[src/rtl/hazard_scoreboard_pkg.sv]
// Shared constants for the hazard scoreboard: field widths, the Tuse
// "operand unused" encoding, HI/LO unit latencies and the Tnew class of each
// producer as it enters E.
package hazard_scoreboard_pkg;

  localparam int unsigned HS_TNEW_W   = 2;
  localparam int unsigned HS_MULT_LAT = 5;
  localparam int unsigned HS_DIV_LAT  = 10;
  localparam int unsigned HS_CNT_W    = 4;

  // Tuse value meaning "this operand is not read"
  localparam logic [HS_TNEW_W-1:0] TUSE_UNUSED = '1;

  // Tnew at E entry per producer class
  localparam logic [HS_TNEW_W-1:0] TNEW_PC8 = HS_TNEW_W'(0);
  localparam logic [HS_TNEW_W-1:0] TNEW_ALU = HS_TNEW_W'(1);
  localparam logic [HS_TNEW_W-1:0] TNEW_DM  = HS_TNEW_W'(2);

endpackage

[src/rtl/hs_match.sv]
// Youngest-match priority encoder for one D-stage source operand.
// Ports:
//   valid_i  - D holds a real instruction
//   addr_i   - source register index
//   tuse_i   - cycles until the operand is needed (all-ones = unused)
//   a3_i     - destination index per tracked stage (1 = youngest)
//   tnew_i   - remaining Tnew per tracked stage
//   hazard_o - youngest producer is not ready in time (combinational)
//   sel_o    - stage to forward from in D, 0 = register file (combinational)
module hs_match #(
  parameter int unsigned STAGES = 3,
  parameter int unsigned TNEW_W = 2,
  parameter int unsigned SEL_W  = 2
) (
  input  logic                           valid_i,
  input  logic [4:0]                     addr_i,
  input  logic [TNEW_W-1:0]              tuse_i,
  input  logic [STAGES:1][4:0]           a3_i,
  input  logic [STAGES:1][TNEW_W-1:0]    tnew_i,
  output logic                           hazard_o,
  output logic [SEL_W-1:0]               sel_o
);

  // Scan oldest to youngest so the youngest match is the last one written.
  always_comb begin
    hazard_o = 1'b0;
    sel_o    = '0;
    if (valid_i && (addr_i != 5'd0) && (tuse_i != '1)) begin
      for (int k = int'(STAGES); k >= 1; k--) begin
        if (a3_i[k] == addr_i) begin
          hazard_o = (tnew_i[k] > tuse_i);
          sel_o    = (tnew_i[k] == '0) ? SEL_W'(k) : '0;
        end
      end
    end
  end

endmodule

[src/rtl/hazard_scoreboard.sv]
// D-stage hazard unit: shift-register scoreboard of (A3, Tnew) for the stages
// after D plus a HI/LO busy counter. Produces the D stall, the D forwarding
// selects for rs/rt and the HI/LO busy flag.
// Ports:
//   clk, reset            - clock, async active-low reset
//   d_*                   - decoded fields of the instruction in D
//   flush                 - send a bubble into stage 1 instead of D
//   stall                 - hold PC and F/D, bubble into E (combinational)
//   fwd_rs_sel/fwd_rt_sel - 0 = register file, k = stage k result
//   md_busy               - HI/LO unit busy
module hazard_scoreboard
  import hazard_scoreboard_pkg::*;
#(
  parameter int unsigned STAGES   = 3,
  parameter int unsigned TNEW_W   = HS_TNEW_W,
  parameter int unsigned MULT_LAT = HS_MULT_LAT,
  parameter int unsigned DIV_LAT  = HS_DIV_LAT,
  parameter int unsigned CNT_W    = HS_CNT_W,
  localparam int unsigned SEL_W   = $clog2(STAGES + 1)
) (
  input  logic              clk,
  input  logic              reset,
  input  logic              d_valid,
  input  logic [4:0]        d_a1,
  input  logic [4:0]        d_a2,
  input  logic [TNEW_W-1:0] d_tuse_rs,
  input  logic [TNEW_W-1:0] d_tuse_rt,
  input  logic [4:0]        d_a3,
  input  logic [TNEW_W-1:0] d_tnew,
  input  logic              d_md_start,
  input  logic              d_md_div,
  input  logic              d_md_use,
  input  logic              flush,
  output logic              stall,
  output logic [SEL_W-1:0]  fwd_rs_sel,
  output logic [SEL_W-1:0]  fwd_rt_sel,
  output logic              md_busy
);

  logic [STAGES:1][4:0]        a3_q, a3_d;
  logic [STAGES:1][TNEW_W-1:0] tnew_q, tnew_d;
  logic [CNT_W-1:0]            md_cnt_q, md_cnt_d;

  logic hz_rs, hz_rt, md_stall, d_issue;

  hs_match #(.STAGES(STAGES), .TNEW_W(TNEW_W), .SEL_W(SEL_W)) u_match_rs (
    .valid_i  (d_valid),
    .addr_i   (d_a1),
    .tuse_i   (d_tuse_rs),
    .a3_i     (a3_q),
    .tnew_i   (tnew_q),
    .hazard_o (hz_rs),
    .sel_o    (fwd_rs_sel)
  );

  hs_match #(.STAGES(STAGES), .TNEW_W(TNEW_W), .SEL_W(SEL_W)) u_match_rt (
    .valid_i  (d_valid),
    .addr_i   (d_a2),
    .tuse_i   (d_tuse_rt),
    .a3_i     (a3_q),
    .tnew_i   (tnew_q),
    .hazard_o (hz_rt),
    .sel_o    (fwd_rt_sel)
  );

  assign md_busy  = (md_cnt_q != '0);
  assign md_stall = d_valid & d_md_use & md_busy;
  assign stall    = hz_rs | hz_rt | md_stall;
  // D instruction actually leaves D this cycle
  assign d_issue  = d_valid & ~stall & ~flush;

  // Scoreboard advance: Tnew counts down (floored at 0) as entries age.
  always_comb begin
    a3_d   = a3_q;
    tnew_d = tnew_q;
    for (int k = 2; k <= int'(STAGES); k++) begin
      a3_d[k]   = a3_q[k-1];
      tnew_d[k] = (tnew_q[k-1] == '0) ? '0 : tnew_q[k-1] - TNEW_W'(1);
    end
    a3_d[1]   = d_issue ? d_a3   : 5'd0;
    tnew_d[1] = d_issue ? d_tnew : '0;
  end

  // HI/LO busy counter: reload on an issuing md op, else count down to 0.
  always_comb begin
    md_cnt_d = md_cnt_q;
    if (d_issue && d_md_start) begin
      md_cnt_d = d_md_div ? CNT_W'(DIV_LAT) : CNT_W'(MULT_LAT);
    end else if (md_cnt_q != '0) begin
      md_cnt_d = md_cnt_q - CNT_W'(1);
    end
  end

  always_ff @(posedge clk or negedge reset) begin
    if (!reset) begin
      a3_q     <= '0;
      tnew_q   <= '0;
      md_cnt_q <= '0;
    end else begin
      a3_q     <= a3_d;
      tnew_q   <= tnew_d;
      md_cnt_q <= md_cnt_d;
    end
  end

endmodule

[config.mk]
export PLATFORM = ihp-sg13g2
export DESIGN_NAME = hazard_scoreboard
export DESIGN_NICKNAME = d
export VERILOG_FILES = /design/src/rtl/hazard_scoreboard_pkg.sv /design/src/rtl/hs_match.sv /design/src/rtl/hazard_scoreboard.sv
export SDC_FILE = /design/constraint.sdc
export NUM_CORES = 1
export LEC_CHECK = 0
export BUFFER_PORTS_ARGS = -buffer_cell sg13g2_buf_2
export CORE_MARGIN = 20
export CORE_UTILIZATION = 59
export DETAILED_ROUTE_END_ITERATION = 7
export PLACE_DENSITY = 0.95
export SLEW_MARGIN = 20
export SYNTH_ARGS = -nofsm -noshare
export SYNTH_HDL_FRONTEND = slang
export SYNTH_HIERARCHICAL = 1
export SYNTH_SLANG_ARGS = --single-unit
[constraint.sdc]
create_clock -name clk -period 4 [get_ports clk]
set_input_delay 0.4 -clock clk [delete_from_list [all_inputs] [get_ports clk]]
set_output_delay 0.4 -clock clk [all_outputs]
set_load 0.01 [all_outputs]
[ihp-sg13g2_excerpts/config.mk]
# From ihp-sg13g2/config.mk (excerpt)
# A value set with ?= is a default, which the design's own settings replace.
export DONT_USE_CELLS += \
sg13g2_lgcp_1 \
sg13g2_sighold \
sg13g2_slgcp_1 \
sg13g2_dfrbp_2
export IO_PLACER_V ?= Metal2
export IO_PLACER_H ?= Metal3
export CORE_MARGIN ?= 17.5
export PLACE_DENSITY ?= 0.65
export MIN_ROUTING_LAYER    ?= Metal2
export MAX_ROUTING_LAYER    ?= Metal5
[ihp-sg13g2_excerpts/tech.lef]
# From ihp-sg13g2/lef/sg13g2_tech.lef (excerpt)
LAYER Metal1
  TYPE ROUTING ;
  DIRECTION HORIZONTAL ;
  PITCH 0.42 ;
  WIDTH 0.16 ;
END Metal1
LAYER Metal2
  TYPE ROUTING ;
  DIRECTION VERTICAL ;
  PITCH 0.48 ;
  WIDTH 0.20 ;
END Metal2
LAYER Metal3
  TYPE ROUTING ;
  DIRECTION HORIZONTAL ;
  PITCH 0.42 ;
  WIDTH 0.20 ;
END Metal3
LAYER Metal4
  TYPE ROUTING ;
  DIRECTION VERTICAL ;
  PITCH 0.48 ;
  WIDTH 0.20 ;
END Metal4
LAYER Metal5
  TYPE ROUTING ;
  DIRECTION HORIZONTAL ;
  PITCH 0.42 ;
  WIDTH 0.20 ;
END Metal5
# From ihp-sg13g2/lef/sg13g2_stdcell.lef (excerpt)
SITE CoreSite
  CLASS CORE ;
  SIZE 0.48 BY 3.78 ;
END CoreSite
[ihp-sg13g2_excerpts/setRC.tcl]
# From ihp-sg13g2/setRC.tcl (excerpt)
# kohm/um and pF/um, for estimates until the routed wires are extracted.
set_layer_rc -layer Metal2 -resistance 2.53519E-03 -capacitance 1.69121E-04
set_layer_rc -layer Metal3 -resistance 1.54329E-03 -capacitance 1.82832E-04
set_layer_rc -layer Metal4 -resistance 6.31424E-04 -capacitance 1.66454E-04
set_layer_rc -layer Metal5 -resistance 6.84051E-04 -capacitance 8.57431E-05
set_wire_rc -signal -resistance 2.07259E-03 -capacitance 1.73072E-04
set_wire_rc -clock -resistance 2.48603E-03 -capacitance 1.44812E-04
[ihp-sg13g2_excerpts/cells.lib]
/* An excerpt, not the whole library; the values are those that the flow read. Cells: for some kinds
   of gate, the type with the most instances after synthesis (run 1). Some cells of the worst setup
   path after synthesis (run 1) are included. Delay tables are given for some arcs of that path.
   Other cells, attributes and tables are omitted. */
/* ihp-sg13g2/lib/sg13g2_stdcell_typ_1p20V_25C.lib */
library (sg13g2_stdcell_typ_1p20V_25C) {
  delay_model : table_lookup;
  capacitive_load_unit (1,pf);
  leakage_power_unit : "1pW";
  time_unit : "1ns";
  voltage_unit : "1V";
  nom_temperature : 25;
  nom_voltage : 1.2;
  operating_conditions (sg13g2_stdcell_typ_1p20V_25C) {
    process : 1;
    temperature : 25;
    voltage : 1.2;
  }
  lu_table_template (TIMING_DELAY_7x7ds1) {
    variable_1 : input_net_transition;
    variable_2 : total_output_net_capacitance;
  }
  cell (sg13g2_a21oi_1) {
    area : 9.072;
    cell_leakage_power : 114.477;
    pin (Y) {
      direction : "output";
      function : "!((A1*A2)+B1)";
      max_capacitance : 0.3;
      timing () {
        related_pin : "A2";
        timing_sense : negative_unate;
        timing_type : combinational;
        cell_rise (TIMING_DELAY_7x7ds1) {
          index_1 ("0.0186, 0.0966, 0.174, 0.3294, 0.6408, 1.263, 2.5074");
          index_2 ("0.001, 0.0234, 0.039, 0.0648, 0.108, 0.18, 0.3");
          values ( \
            "0.0549455, 0.186451, 0.276798, 0.42621, 0.675843, 1.09195, 1.7847", \
            "0.0831245, 0.219637, 0.310125, 0.459486, 0.709508, 1.12567, 1.81979", \
            "0.100136, 0.247476, 0.338835, 0.488364, 0.738427, 1.15533, 1.84734", \
            "0.12236, 0.296557, 0.393826, 0.546295, 0.796906, 1.21322, 1.90683", \
            "0.149599, 0.375366, 0.487611, 0.654506, 0.914106, 1.33362, 2.02739", \
            "0.180584, 0.486707, 0.627909, 0.826543, 1.11728, 1.56075, 2.26428", \
            "0.221985, 0.635455, 0.826465, 1.08257, 1.43728, 1.94731, 2.70578" \
          );
        }
      }
    }
    pin (A1) {
      direction : "input";
      capacitance : 0.00301392;
    }
    pin (A2) {
      direction : "input";
      capacitance : 0.00304949;
    }
    pin (B1) {
      direction : "input";
      capacitance : 0.00287829;
    }
  }
  cell (sg13g2_and2_1) {
    area : 9.072;
    cell_leakage_power : 137.61;
    pin (X) {
      direction : "output";
      function : "(A*B)";
      max_capacitance : 0.3;
    }
    pin (A) {
      direction : "input";
      capacitance : 0.00254256;
    }
    pin (B) {
      direction : "input";
      capacitance : 0.00253612;
    }
  }
  cell (sg13g2_dfrbpq_1) {
    area : 48.9888;
    cell_leakage_power : 510.516;
    pin (Q) {
      direction : "output";
      function : "IQ";
      max_capacitance : 0.3;
    }
    pin (CLK) {
      direction : "input";
      capacitance : 0.00276968;
    }
    pin (D) {
      direction : "input";
      capacitance : 0.00141962;
    }
    pin (RESET_B) {
      direction : "input";
      capacitance : 0.00508666;
    }
    ff (IQ,IQN) {
      clear : "RESET_B'";
      clocked_on : "CLK";
      next_state : "D";
    }
  }
  cell (sg13g2_inv_1) {
    area : 5.4432;
    cell_leakage_power : 63.0032;
    pin (Y) {
      direction : "output";
      function : "!(A)";
      max_capacitance : 0.3;
    }
    pin (A) {
      direction : "input";
      capacitance : 0.00286745;
    }
  }
  cell (sg13g2_nand3_1) {
    area : 9.072;
    pin (Y) {
      direction : "output";
      function : "!(A*B*C)";
      max_capacitance : 0.3;
      timing () {
        related_pin : "C";
        timing_sense : negative_unate;
        timing_type : combinational;
        cell_fall (TIMING_DELAY_7x7ds1) {
          index_1 ("0.0186, 0.0966, 0.174, 0.3294, 0.6408, 1.263, 2.5074");
          index_2 ("0.001, 0.0234, 0.039, 0.0648, 0.108, 0.18, 0.3");
          values ( \
            "0.0571511, 0.192513, 0.285443, 0.439264, 0.696317, 1.12471, 1.839", \
            "0.0828929, 0.223763, 0.317191, 0.471129, 0.728545, 1.15743, 1.87152", \
            "0.099889, 0.250183, 0.344842, 0.499122, 0.756678, 1.18554, 1.8998", \
            "0.123249, 0.295429, 0.395541, 0.55316, 0.811579, 1.24064, 1.95658", \
            "0.153729, 0.37037, 0.482429, 0.65214, 0.919915, 1.35218, 2.06685", \
            "0.191117, 0.4857, 0.621321, 0.817591, 1.11162, 1.56554, 2.29138", \
            "0.248953, 0.650458, 0.832689, 1.07665, 1.42319, 1.93123, 2.70611" \
          );
        }
      }
    }
    pin (A) {
      direction : "input";
      capacitance : 0.00287977;
    }
    pin (B) {
      direction : "input";
      capacitance : 0.00300949;
    }
    pin (C) {
      direction : "input";
      capacitance : 0.00297917;
    }
  }
  cell (sg13g2_or3_1) {
    area : 12.7008;
    pin (X) {
      direction : "output";
      function : "(A+B+C)";
      max_capacitance : 0.3;
      timing () {
        related_pin : "A";
        timing_sense : positive_unate;
        timing_type : combinational;
        cell_rise (TIMING_DELAY_7x7ds1) {
          index_1 ("0.0186, 0.0966, 0.174, 0.3294, 0.6408, 1.263, 2.5074");
          index_2 ("0.001, 0.0234, 0.039, 0.0648, 0.108, 0.18, 0.3");
          values ( \
            "0.0645564, 0.132197, 0.175907, 0.247575, 0.367481, 0.566365, 0.897842", \
            "0.105442, 0.173477, 0.217147, 0.288899, 0.408647, 0.608101, 0.939378", \
            "0.133239, 0.202366, 0.245998, 0.317735, 0.437532, 0.636829, 0.968314", \
            "0.174046, 0.245745, 0.289029, 0.360503, 0.480099, 0.67908, 1.01067", \
            "0.231771, 0.310101, 0.353214, 0.424589, 0.543907, 0.742666, 1.07424", \
            "0.308918, 0.400592, 0.444142, 0.51498, 0.633435, 0.831727, 1.16281", \
            "0.411124, 0.523262, 0.569597, 0.641246, 0.760746, 0.959053, 1.28954" \
          );
        }
      }
    }
    pin (A) {
      direction : "input";
      capacitance : 0.00259423;
    }
    pin (B) {
      direction : "input";
      capacitance : 0.00252763;
    }
    pin (C) {
      direction : "input";
      capacitance : 0.00240308;
    }
  }
  cell (sg13g2_xnor2_1) {
    area : 14.5152;
    cell_leakage_power : 194.767;
    pin (Y) {
      direction : "output";
      function : "!(A^B)";
      max_capacitance : 0.3;
    }
    pin (A) {
      direction : "input";
      capacitance : 0.00562179;
    }
    pin (B) {
      direction : "input";
      capacitance : 0.00508831;
    }
  }
}
## Word level (Yosys, flattened, before mapping)

Cells that the tools add are included.

- Add/subtract/negate cells: 3
- $mul: 0
- Divide/modulo/power cells: 0
- Order comparisons: 6
- Equality and inequality tests: 8
- Shift operators: 0
- Multiplexer cells: 26
- Bitwise logic cells: 8
- Reduce and logical (&&, ||, !) cells: 12

Operators by type and width:

| kind | number |
|---|---|
| $eq 5x5->1 | 6 |
| $mux 2 | 13 |
| $gt 2x2->1 | 6 |
| $mux 4 | 3 |
| $reduce_bool 5->1 | 2 |
| $mux 1 | 9 |
| $logic_not 2->1 | 3 |
| $logic_and 1x1->1 | 5 |
| $mux 5 | 1 |
| $and 1x1->1 | 4 |
| $ne 2x2->1 const B | 2 |
| $reduce_bool 4->1 | 1 |
| $sub 2x1->2 const B | 2 |
| $sub 4x1->4 const B | 1 |
| $not 1->1 | 2 |
| $or 1x1->1 | 2 |
| $reduce_bool 2->1 | 1 |

- Register bits after elaboration: 25
- Bits in latches: 0
- Memory bits (writable): 0
- Memory bits (read-only): 0
- Input port bits: 28
- Output and inout bits: 6
- Memories: 0

## Logic depth before layout (Yosys ltp)

Gate-level depths: netlist (run 1).

- Word-level depth: 12
- Gate-level depth with buffers: 9
- Mapped depth without buffers: 9

## Cells and area by module

Netlist (run 1), hierarchy kept.

By module, submodules not included:

| module | times used | cells each | area each (um^2) | sequential area each (um^2) |
|---|---|---|---|---|
| hazard_scoreboard | 1 | 67 | 1,618.4 | 1,224.7 |
| hs_match | 2 | 49 | 535.2 | 0.0 |

## Worst setup path before layout (run 1)

OpenSTA, ideal clock, no wires.

- Path kind: input -> output
- Start point: in d_a1[1]
- End point: out stall
- Arrival: 1,136 ps
- Required time: 3,600 ps
- Setup slack: 2,464 ps
- Stages: 6
- Path through: xnor2_1 > nand3_1 > or4_1 > mux2_1 > a21oi_1 > or3_1

- Cells in the longest elaborated chain, start to end: 7

RTL lines:

| element | line | source |
|---|---|---|
| start, declared | hazard_scoreboard.sv:24 | `input logic [4:0] d_a1,` |
| $eq 5x5->1 | hs_match.sv:30 | `if (a3_i[k] == addr_i) begin` |
| $mux 1 (3 in series) | hs_match.sv:30 |  |
| $mux 1 (*) | hs_match.sv:28 | `if (valid_i && (addr_i != 5'd0) && (tuse_i != '1)) begin` |
| via hz_rs | hazard_scoreboard.sv:44 | `logic hz_rs, hz_rt, md_stall, d_issue;` |
| $or 1x1->1 (*) (2 in series) | hazard_scoreboard.sv:68 | `assign stall = hz_rs \| hz_rt \| md_stall;` |
| end, declared | hazard_scoreboard.sv:34 | `output logic stall,` |

The timed path passes the listed nets; every way through them passes the cells marked *.

## Worst setup path in the final report (run 1)

- Start point: in d_a1[2]
- End point: out stall

The elaborated chain is that of the path after synthesis.

## Use of the excerpt's cells after synthesis (run 1)

Cells by type:

| cell | number | area of all instances (um^2) |
|---|---|---|
| dfrbpq_1 | 25 | 1,224.7 |
| xnor2_1 | 18 | 261.3 |
| inv_1 | 15 | 81.6 |
| a21oi_1 | 14 | 127.0 |
| and2_1 | 11 | 99.8 |
| nand3_1 | 7 | 63.5 |
| or3_1 | 3 | 38.1 |
| other types (19) | 72 | 792.8 |
| all cells | 165 | 2,688.9 |

## Worst setup path after synthesis (run 1), arc by arc

OpenSTA, ideal clock, no wires.

- Path kind: input -> output
- Arrival at the input port: 0.4000 ns

Arcs:

| cell | pins | edge in and out | input slew (ns) | output load (pF) | arc delay (ns) | output arrival (ns) |
|---|---|---|---|---|---|---|
| xnor2_1 | A -> Y | rise -> rise | 0.0000 | 0.0031 | 0.0719 | 0.4719 |
| nand3_1 | C -> Y | rise -> fall | 0.0614 | 0.0055 | 0.0993 | 0.5712 |
| or4_1 | A -> X | fall -> fall | 0.0761 | 0.0028 | 0.2128 | 0.7839 |
| mux2_1 | A1 -> X | fall -> fall | 0.0416 | 0.0030 | 0.1130 | 0.8970 |
| a21oi_1 | A2 -> Y | fall -> rise | 0.0357 | 0.0084 | 0.1051 | 1.0021 |
| or3_1 | A -> X | rise -> rise | 0.1009 | 0.0100 | 0.1343 | 1.1365 |

- Arrival: 1.1365 ns
- Required time: 3.6000 ns
- Setup slack: 2.4635 ns

==> flow_summary.toml, run 1 <==
[logic_synthesis]
synthTopCellsByArea = "dfrbpq_1 46%, xnor2_1 9.7%, xor2_1 6.5%"
syn_area_per_cell_um2 = 16.30
yosysSeqAreaShare_pct = 45.55
yosysWarnings = 5
synth_nets = 193
yosysTopAreaCellShare_pct = 45.55
synthCells = 165
netlist_area_um2 = 2689
synth_seq_cells = 25
synth.distinct_cells = 26
synth_top_area_cell = "dfrbpq_1"

[cts]
clk_latency_ns = 0.21
cts_setup_buffers = 0
holdBufCountCts = 0
ctsResizeCount = 0
clock_sinks = 25
cts.clk_slew.worst_paths_ns = 0.08
cts_root_buffer = "buf_2"
cts_max_level = 2
cts_tree = "done"
cts_buffers = 5
clock_path_buffers = 2

[place]
hpwl_um = 4617
postPlaceCellArea_um2 = 3010
pre_cts_ws_ns = 2.145
dp_cells = 201
portBuffers = 33
gp_routability_congestion = 0.5085

[finish]
area_delta_synth_final_pct = 14.24
diodes = 0
finalNonFillerCells = 209
fill_cells = 190
design_area_um2 = 3072
drive_above_1_share_pct = 19.14
fin_nets = 236

[detailed_routing]
wl_metal2_um = 3117
via_count = 1365
ant_nets = 0
routedWlPerCell_um = 26.74
drt-total-wl_um = 5589
wl_metal3_um = 2100
via_per_inst = 6.531
wl_metal4_um = 366
first_iter_violations = 75
top_layer = "Metal5"
dr.pass1.iters = 4
drc = 0

[floorplanning]
die-area_um2 = 11560
io_pins = 34
rows = 17
start_util_pct = 62.27
nWellTaps = 0
die_x_um = 107.5
core_area_um2 = 4318
die_y_um = 107.5

[hold_path]
hp-class = "flop to flop"

[sta]
setup_ws_ns = 2.133
finalHoldViolCount = 0
fin_skew_ns = 0.01267
min_period_over_period_pct = 46.67
tightest_slew_ns = 0.2450
relSlewSlack_pct = 90.23
rsz0062_at_grt = "false"
finalSetupTns_ns = 0
finalSetupViolCount = 0
slew_violations = 0
fin_crit_ns = 1.867
drv_fanout = 0
clock.fmax_mhz = 535.7

[global_routing]
antenna_found_initial = 0
grt_usage_pct = 7.138
grt-ovfl-total = 0
grt_pass1_vias = 1380
grt_first_pass_wirelength_um = 8683
grt_max_degree = 9

[power_and_ir_drop]
leakage_nw = 97.16
ir_drop_mv = 1.403
powerDensity_nw_per_um2 = 184.6
p_total_w = 0.0005670

[flow_run]
drv_cap = 0

[worst_setup_path]
cpMaxStageDelayCell = "nand3_1"
path_cells = "buf_2, xor2_1, nor3_1, nand3_1, mux2_1, a21oi_1, or3_1, buf_2"
arrival_ns = 1.47
critPathRequiredTime_ns = 3.60
crit_fanout = 4
path_common_cell = "buf_2"
slowest_delay_ns = 0.18
critPathLaunchType = "input port"
path_class = "input port to output port"
critPathCaptureType = "output port"

[status]
status = "complete, no violations"
[power by group]
part | internal, W | switching [W]
Sequential | 0.000367 | 0.0000184
Combinational | 0.0000484 | 0.0000534
Clock | 0.0000274 | 0.0000521
[cells in the final DEF, fill, tap and decap left out, types with 3 or more instances in the layout]
master / Yosys / routed
nand2_1: 9 / 9
nand3_1: 7 / 7
or3_1: 3 / 3
nor2b_1: 4 / 4
nand2b_1: 4 / 4
xnor2_1: 18 / 18
dfrbpq_1: 25 / 25
or4_1: 5 / 5
buf_1: 0 / 3
and2_1: 11 / 11
nor4_1: 4 / 4
inv_1: 15 / 18
o21ai_1: 10 / 10
nand4_1: 3 / 3
a21oi_1: 14 / 14
xor2_1: 12 / 12
nor2_1: 3 / 3
buf_2: 0 / 38
nor3_1: 4 / 4
[worst max-delay path, delay by kind of cell]
family	cells	cell delay, ns
muxes	1	0.18
buffers and inverters	2	0.18
and+or+nand+nor	3	0.47
AOI/OAI and AO/OA	1	0.13
xor gates and xnor gates	1	0.11
[registers in the layout, indices dropped and copies added (netlist names)]
| register | flops |
|---|---|
| a3_d | 10 |
| tnew_q | 6 |
| a3_q | 5 |
| md_cnt_q | 4 |
[cell usage after synthesis]
| cell type | number |
|---|---|
| dfrbpq_1 | 25 |
| xor2_1 | 12 |
| nand3_1 | 7 |
| a21oi_1 | 14 |
| nor2_1 | 3 |
| or2_1 | 1 |
| a21o_1 | 2 |
| and2_1 | 11 |
| nand2_1 | 9 |
| o21ai_1 | 10 |
| a22oi_1 | 2 |
| nor2b_1 | 4 |
| mux2_1 | 2 |
| nor3_1 | 4 |
| xnor2_1 | 18 |
| or3_1 | 3 |
| nor2b_2 | 1 |
| nand2b_1 | 4 |
| nor2_2 | 1 |
| inv_1 | 15 |
| nand3b_1 | 2 |
| or4_1 | 5 |
| nand4_1 | 3 |
| a221oi_1 | 2 |
| and3_1 | 1 |
| nor4_1 | 4 |
[path summary, 6_finish.rpt]
check	startpoint	endpoint	slack, ns	cells after the start
worst min-delay path	a3_d[12]	a3_q[12]	0.24	0
min in group asynchronous	reset	a3_d[13]	0.41	1
worst min register to register	a3_d[12]	a3_q[12]	0.24	0
worst max register to register	a3_d[14]	md_cnt_q[0]	2.42	9
max in group asynchronous	reset	a3_d[12]	3.28	2
worst max-delay path	d_a1[2]	stall	2.13	8
[through the flow]
step / hold slack [ns] / util, %
2_1_floorplan: 0.2175 / -
3_3_place_gp: 0.2289 / 69.71
3_5_place_dp: 0.2376 / 69.71
4_1_cts: 0.2472 / 71.13
5_1_grt: 0.2552 / 71.13
6_report: 0.2378 / 71.13
[cells by family (layout without fill, tap and decap cells)]
family | count (synthesis) | in the layout | share of synthesized area [%]
compound gates | 30 | 30 | 10.93
mux | 2 | 2 | 1.350
xor+xnor | 30 | 30 | 16.19
simple gates | 63 | 63 | 22.94
buf+inv | 15 | 59 | 3.037
flops | 25 | 25 | 45.55
[cell type report]
type	count	area, um^2	share of cell area (%)
clock inverter	3	16.33	0.5316
timing repair buffer	36	321.1	10.45
multi-input combinational	125	1383	45.01
sequential	25	1225	39.87
inverter	15	81.65	2.658
clock buffer	5	45.36	1.477
[metal layers]
layer	global-route usage (%)	vias up
Metal1	-	672
Metal2	20.29	618
Metal3	9.236	73
Metal4	0.5635	2
Metal5	0	-
No activity file was read; power rests on OpenSTA's default activity.
==> run 2, diff against run 1 <==
--- a/config.mk
+++ b/config.mk
@@ -5,11 +5,13 @@
 export SDC_FILE = /design/constraint.sdc
 export NUM_CORES = 1
 export LEC_CHECK = 0
+export ABC_AREA = 1
 export BUFFER_PORTS_ARGS = -buffer_cell sg13g2_buf_2
+export CORE_ASPECT_RATIO = 1.5
 export CORE_MARGIN = 20
-export CORE_UTILIZATION = 59
+export CORE_UTILIZATION = 50
 export DETAILED_ROUTE_END_ITERATION = 7
-export PLACE_DENSITY = 0.95
+export PLACE_DENSITY = 0.88
 export SLEW_MARGIN = 20
 export SYNTH_ARGS = -nofsm -noshare
 export SYNTH_HDL_FRONTEND = slang
==> constraint.sdc (replaced) <==
create_clock -name clk -period 1.7 [get_ports clk]
set_input_delay 0.17 -clock clk [delete_from_list [all_inputs] [get_ports clk]]
set_output_delay 0.17 -clock clk [all_outputs]
set_load 0.01 [all_outputs]
==> run 2 against run 1 <==
Die area is 18% higher. Sequential share of layout area is 2.9 points lower. Sequential power is 140% higher. Critical path type is now flop to flop.
==> flow_summary.toml, run 2 <==
[worst_setup_path]
path_cells = "xnor2_1, nand2_1, nor2b_2, nand2_2, o21ai_1, a21oi_1, nor2_1, nand3_1, nor2b_2, nand2_2, nand2_2, nor2b_2"
regToRegEndpoint = "md_cnt_q[1]"
critPathBufInv = 0
crit_family = "simple AND/OR/NAND/NOR gates"
cpMaxStageDelayCell = "dfrbpq_1"
path_class = "flop to flop"
critPathRequiredTime_ns = 1.78
critPathLaunchType = "flop"
crit_fanout = 4
reg2regPathDepth = 12
slowest_delay_ns = 0.22
timing.rr.start = "a3_d[8]"
critPathCaptureType = "flop"
reg2reg_slack_ns = 0.31
arrival_ns = 1.47

[floorplanning]
io_pins = 34
die_y_um = 133.5
start_util_pct = 51.84
nWellTaps = 0
core_area_um2 = 5617
rows = 24
die_x_um = 102.3
die-area_um2 = 13660

[finish]
area_delta_synth_final_pct = 13.89
design_area_um2 = 3317
finalNonFillerCells = 242
multi_input_area_um2 = 1540
fin_nets = 269
layout_commonest_cell = "buf_2"
drive_above_1_share_pct = 28.93
final_cell_mix = "34 x buf_2, 25 x dfrbpq_1, 24 x nand2_1"
seq_area_um2 = 1225
largest_register_ffs = 10
fill_cells = 312
diodes = 0

[power_and_ir_drop]
leakage_nw = 160.5
ir_drop_mv = 6.205
intPower_w = 0.001154
swShare_pct = 20.78
p_clk_share_pct = 16.3
combPwrFrac_pct = 20.6
switchingPower_w = 0.0003028
powerDensity_nw_per_um2 = 439.3
seqPwrFrac_pct = 63.1
p_total_w = 0.001457

[sta]
finalHoldViolCount = 0
fin_skew_ns = 0.003294
tightest_slew_ns = 0.2078
clock.fmax_mhz = 720.4
min_period_over_period_pct = 81.66
finalSetupViolCount = 0
slew_violations = 0
fin_hold_ws_ns = 0.1277
rsz0062_at_grt = "false"
fin_crit_ns = 1.388
drv_fanout = 0
relSlewSlack_pct = 91.71
finalSetupTns_ns = 0

[logic_synthesis]
synth_top_area_cell = "dfrbpq_1"
yosysSeqAreaShare_pct = 42.06
synth_nets = 226
ys_top_cells_by_count = "25 x dfrbpq_1, 24 x nand2_1, 23 x xnor2_1"
yosysWarnings = 5
yosysTopAreaCellShare_pct = 42.06
yosysMostFrequentCell = "dfrbpq_1"
synth.distinct_cells = 24
synth-main-ff-cell = "dfrbpq_1"
syn_area_per_cell_um2 = 14.71
netlist_area_um2 = 2912
synth_seq_cells = 25
synthCells = 198
synthTopCellsByArea = "dfrbpq_1 42%, xnor2_1 11%, nand2_1 6.0%"

[hold_path]
min_to = "a3_d[6]"
hp-class = "input port to flop"
min_path_cells = 2
min_from = "d_a3[1]"

[global_routing]
grt_max_degree = 9
grt_pass1_vias = 1232
grt_first_pass_wirelength_um = 7790
grt_usage_pct = 5.369
antenna_found_initial = 0
grt-ovfl-total = 0

[cts]
holdBufCountCts = 0
cts_buffers = 5
clock_sinks = 25
ctsResizeCount = 0
clock_path_buffers = 2
cts_setup_buffers = 0
clk_latency_ns = 0.19
cts.clk_slew.worst_paths_ns = 0.05
cts_tree = "done"
cts_root_buffer = "buf_4"
cts_max_level = 2

[detailed_routing]
drc = 0
first_iter_violations = 111
routedWlPerCell_um = 20.74
ant_nets = 0
dr.pass1.iters = 4
drt-total-wl_um = 5018
wl_metal3_um = 1771
via_count = 1319
wl_metal2_um = 3036
via_per_inst = 5.450
wl_metal4_um = 210

[status]
status = "complete, no violations"

[flow_run]
drv_cap = 0

[place]
dp_cells = 234
hpwl_um = 4258
portBuffers = 33
gp_routability_congestion = 0.5036
postPlaceCellArea_um2 = 3228
==> run 2: final cells by class <==
class / instances / share of cell area, %
clock inverters: 3 / 0.4923
repair buffers: 37 / 9.956
inverters: 21 / 3.993
flip-flops and latches: 25 / 36.93
multi-input cells: 151 / 46.44
clock buffers: 5 / 2.188
==> run 2: cell families (layout without fill, tap and decap cells) <==
logic type,count (synthesis),after routing,synth area share (%)
AND/OR/NAND/NOR,99,99,31.03
XOR/XNOR,28,28,13.96
flip-flops,25,25,42.06
AO/OA/AOI/OAI,24,24,7.908
buffers and inverters,22,66,5.047
==> run 2: how the worst max path moves through the flow <==
stage	to	cells past startpoint	start	slack [ns]
after floorplan	md_cnt_q[1]	13	a3_d[8]	0.48
after global placement	md_cnt_q[1]	13	d_a1[3]	0.31
after detailed placement	md_cnt_q[1]	12	d_a1[2]	0.28
after CTS	md_cnt_q[1]	12	a3_d[8]	0.32
after global routing	md_cnt_q[1]	11	a3_d[8]	0.14
final	md_cnt_q[1]	12	a3_d[8]	0.31
==> run 2: layer usage <==
metal | vias up | part of all wire, % | GRT usage (%)
Metal3 | 31 | 35 | 6.376
Metal5 | - | 0 | 0
Metal1 | 737 | - | -
Metal4 | 0 | 4.2 | 0.03648
Metal2 | 551 | 61 | 16.64
==> run 2: through the flow <==
step / worst slack [ns] / utilization (%)
global route: 0.1427 / 59.04
global placement: 0.3137 / 57.46
floorplan: 0.4784 / -
detailed placement: 0.2836 / 57.46
finish: 0.3118 / 59.04
CTS: 0.3192 / 59.04
==> run 2: power groups by stage <==
| stage | sequential [W] | combinational (W) | clock (W) |
|---|---|---|---|
| 4_1_cts | 0.000919 | 0.000302 | 0.000246 |
| 3_5_place_dp | 0.000930 | 0.000300 | 0 |
| 5_1_grt | 0.000922 | 0.000328 | 0.000265 |
| 3_3_place_gp | 0.000928 | 0.000292 | 0 |
| 2_1_floorplan | 0.000923 | 0.000213 | 0 |
| 6_report | 0.000919 | 0.000300 | 0.000238 |
==> run 3, diff against run 2 <==
--- a/config.mk
+++ b/config.mk
@@ -7,11 +7,10 @@
 export LEC_CHECK = 0
 export ABC_AREA = 1
 export BUFFER_PORTS_ARGS = -buffer_cell sg13g2_buf_2
-export CORE_ASPECT_RATIO = 1.5
 export CORE_MARGIN = 20
-export CORE_UTILIZATION = 50
+export CORE_UTILIZATION = 56
 export DETAILED_ROUTE_END_ITERATION = 7
-export PLACE_DENSITY = 0.88
+export PLACE_DENSITY = 0.92
 export SLEW_MARGIN = 20
 export SYNTH_ARGS = -nofsm -noshare
 export SYNTH_HDL_FRONTEND = slang
==> constraint.sdc (replaced) <==
create_clock -name clk -period 1.44 [get_ports clk]
set_input_delay 0.144 -clock clk [delete_from_list [all_inputs] [get_ports clk]]
set_output_delay 0.144 -clock clk [all_outputs]
set_load 0.01 [all_outputs]
==> run 3 against run 2 <==
First-iteration DRC count shrank 51%. Global-route usage grew 0.88 points. Cell count grew 1.2%.
==> flow_summary.toml, run 3 (synthesis results as in run 2) <==
[status]
status = "complete, no violations"

[global_routing]
grt-ovfl-total = 0
grt_usage_pct = 6.253
grt_max_degree = 9
antenna_found_initial = 0
grt_pass1_vias = 1310
grt_first_pass_wirelength_um = 8524

[floorplanning]
rows = 18
nWellTaps = 0
die_y_um = 112.1
io_pins = 34
die-area_um2 = 12570
core_area_um2 = 4866
start_util_pct = 59.84
die_x_um = 112.1

[detailed_routing]
ant_nets = 0
via_count = 1332
wl_metal4_um = 162
drc = 0
wl_metal3_um = 2095
wl_metal2_um = 2992
routedWlPerCell_um = 21.43
via_per_inst = 5.437
dr.pass1.iters = 4
first_iter_violations = 54
drt-total-wl_um = 5250

[power_and_ir_drop]
powerDensity_nw_per_um2 = 514.8
ir_drop_mv = 11.31
leakage_nw = 112.9

[sta]
tightest_slew_ns = 0.2030
min_period_over_period_pct = 92.09
fin_hold_ws_ns = 0.09478
setup_ws_ns = 0.1139
fin_crit_ns = 1.326
slew_violations = 0
clock.fmax_mhz = 754.1
relSlewSlack_pct = 91.90
fin_skew_ns = 0.001964
finalHoldViolCount = 0
drv_fanout = 0
finalSetupViolCount = 0

[place]
hpwl_um = 4359
dp_cells = 235
gp_routability_congestion = 0.5121
portBuffers = 33
pre_cts_ws_ns = -0.02253

[cts]
clk_latency_ns = 0.19
cts_tree = "done"
clock_path_buffers = 2
cts.clk_slew.worst_paths_ns = 0.05
clock_sinks = 25
cts_root_buffer = "buf_4"
cts_buffers = 5
holdBufCountCts = 0
cts_max_level = 2

[worst_setup_path]
path_class = "flop to flop"
critPathCaptureType = "flop"
critPathRequiredTime_ns = 1.52
critPathLaunchType = "flop"
path_cells = "xnor2_1, nand2_2, nor2b_2, nand2_2, nand3_1, a21oi_1, nor2_2, nand4_1, buf_1, nand2_1, nor2b_2"
arrival_ns = 1.40
crit_fanout = 3
cpMaxStageDelayCell = "dfrbpq_1"
slowest_delay_ns = 0.22

[hold_path]
hp-class = "input port to flop"

[finish]
fin_nets = 272
diodes = 0
layout_commonest_cell = "buf_2"
drive_above_1_share_pct = 29.80
largest_register_ffs = 10
area_delta_synth_final_pct = 14.95
final_cell_mix = "33 x buf_2, 24 x nand2_1, 23 x xnor2_1, 23 x dfrbpq_1, 18 x inv_1"
fill_cells = 242
finalNonFillerCells = 245

[flow_run]
drv_cap = 0
## run 3: changes by cell type in the layout (fill, tap and decap cells not counted)
cell / previous run / this run
buf_1: 3 / 7
dfrbpq_1: 25 / 23
buf_2: 34 / 33
nor2_1: 16 / 14
nor2_2: 1 / 3
dfrbpq_2: 0 / 2
## run 3: area by class of cell
type	instances	area (um^2)	area share (%)
Multi-Input combinational cell	151	1548	46.23
Sequential cell	25	1228	36.69
Timing Repair Buffer	40	350.2	10.46
Inverter	21	132.5	3.957
Clock buffer	5	72.58	2.168
Clock inverter	3	16.33	0.4878
## run 3: stage by stage
stage                TNS (ns)  util, %  area (um^2)  total power, W
global placement            0    66.44         3233        0.001439
detailed placement   -0.04395    66.44         3233        0.001451
global route        -0.003906    68.79         3348        0.001794
finish                      0    68.79         3348        0.001723
floorplan                   0        -         2912        0.001342
CTS                         0    68.27         3322        0.001723
## run 3: what timing repair did
item / CTS / global route
setup endpoints to repair: 0 / 12
gates resized for setup: 0 / 4
setup buffers: 0 / 2
hold endpoints to repair: 0 / 0
## run 3: critical path: cells and delay by family (launching register included)
| kind | cells | cell delay [ns] |
|---|---|---|
| flops | 1 | 0.22 |
| xor+xnor | 1 | 0.12 |
| buf+inv | 1 | 0.11 |
| simple gates | 8 | 0.68 |
| compound gates | 1 | 0.08 |
## run 3: power breakdown
group	internal [W]	switching, W
sequential	0.00105	0.0000363
clock	0.000134	0.000145
combinational	0.000180	0.000176
total	0.00136	0.000358
## run 3: layer usage
layer	GRT usage (%)	part of all wire (%)	up-vias
Metal5	0	0	-
Metal4	0	3.1	0
Metal2	17.17	57	559
Metal3	8.951	40	34
Metal1	-	-	739
## run 3: final timing paths
kind | cells past startpoint | slack [ns] | startpoint | to
max in group asynchronous | 2 | 0.97 | reset | a3_q[14]
worst min register to register | 0 | 0.23 | a3_d[7] | a3_d[12]
min in group asynchronous | 1 | 0.20 | reset | md_cnt_q[0]
worst max-delay path | 11 | 0.11 | a3_d[14] | md_cnt_q[1]
worst min-delay path | 2 | 0.09 | d_a3[1] | a3_d[6]
worst max register to register | 11 | 0.11 | a3_d[14] | md_cnt_q[1]
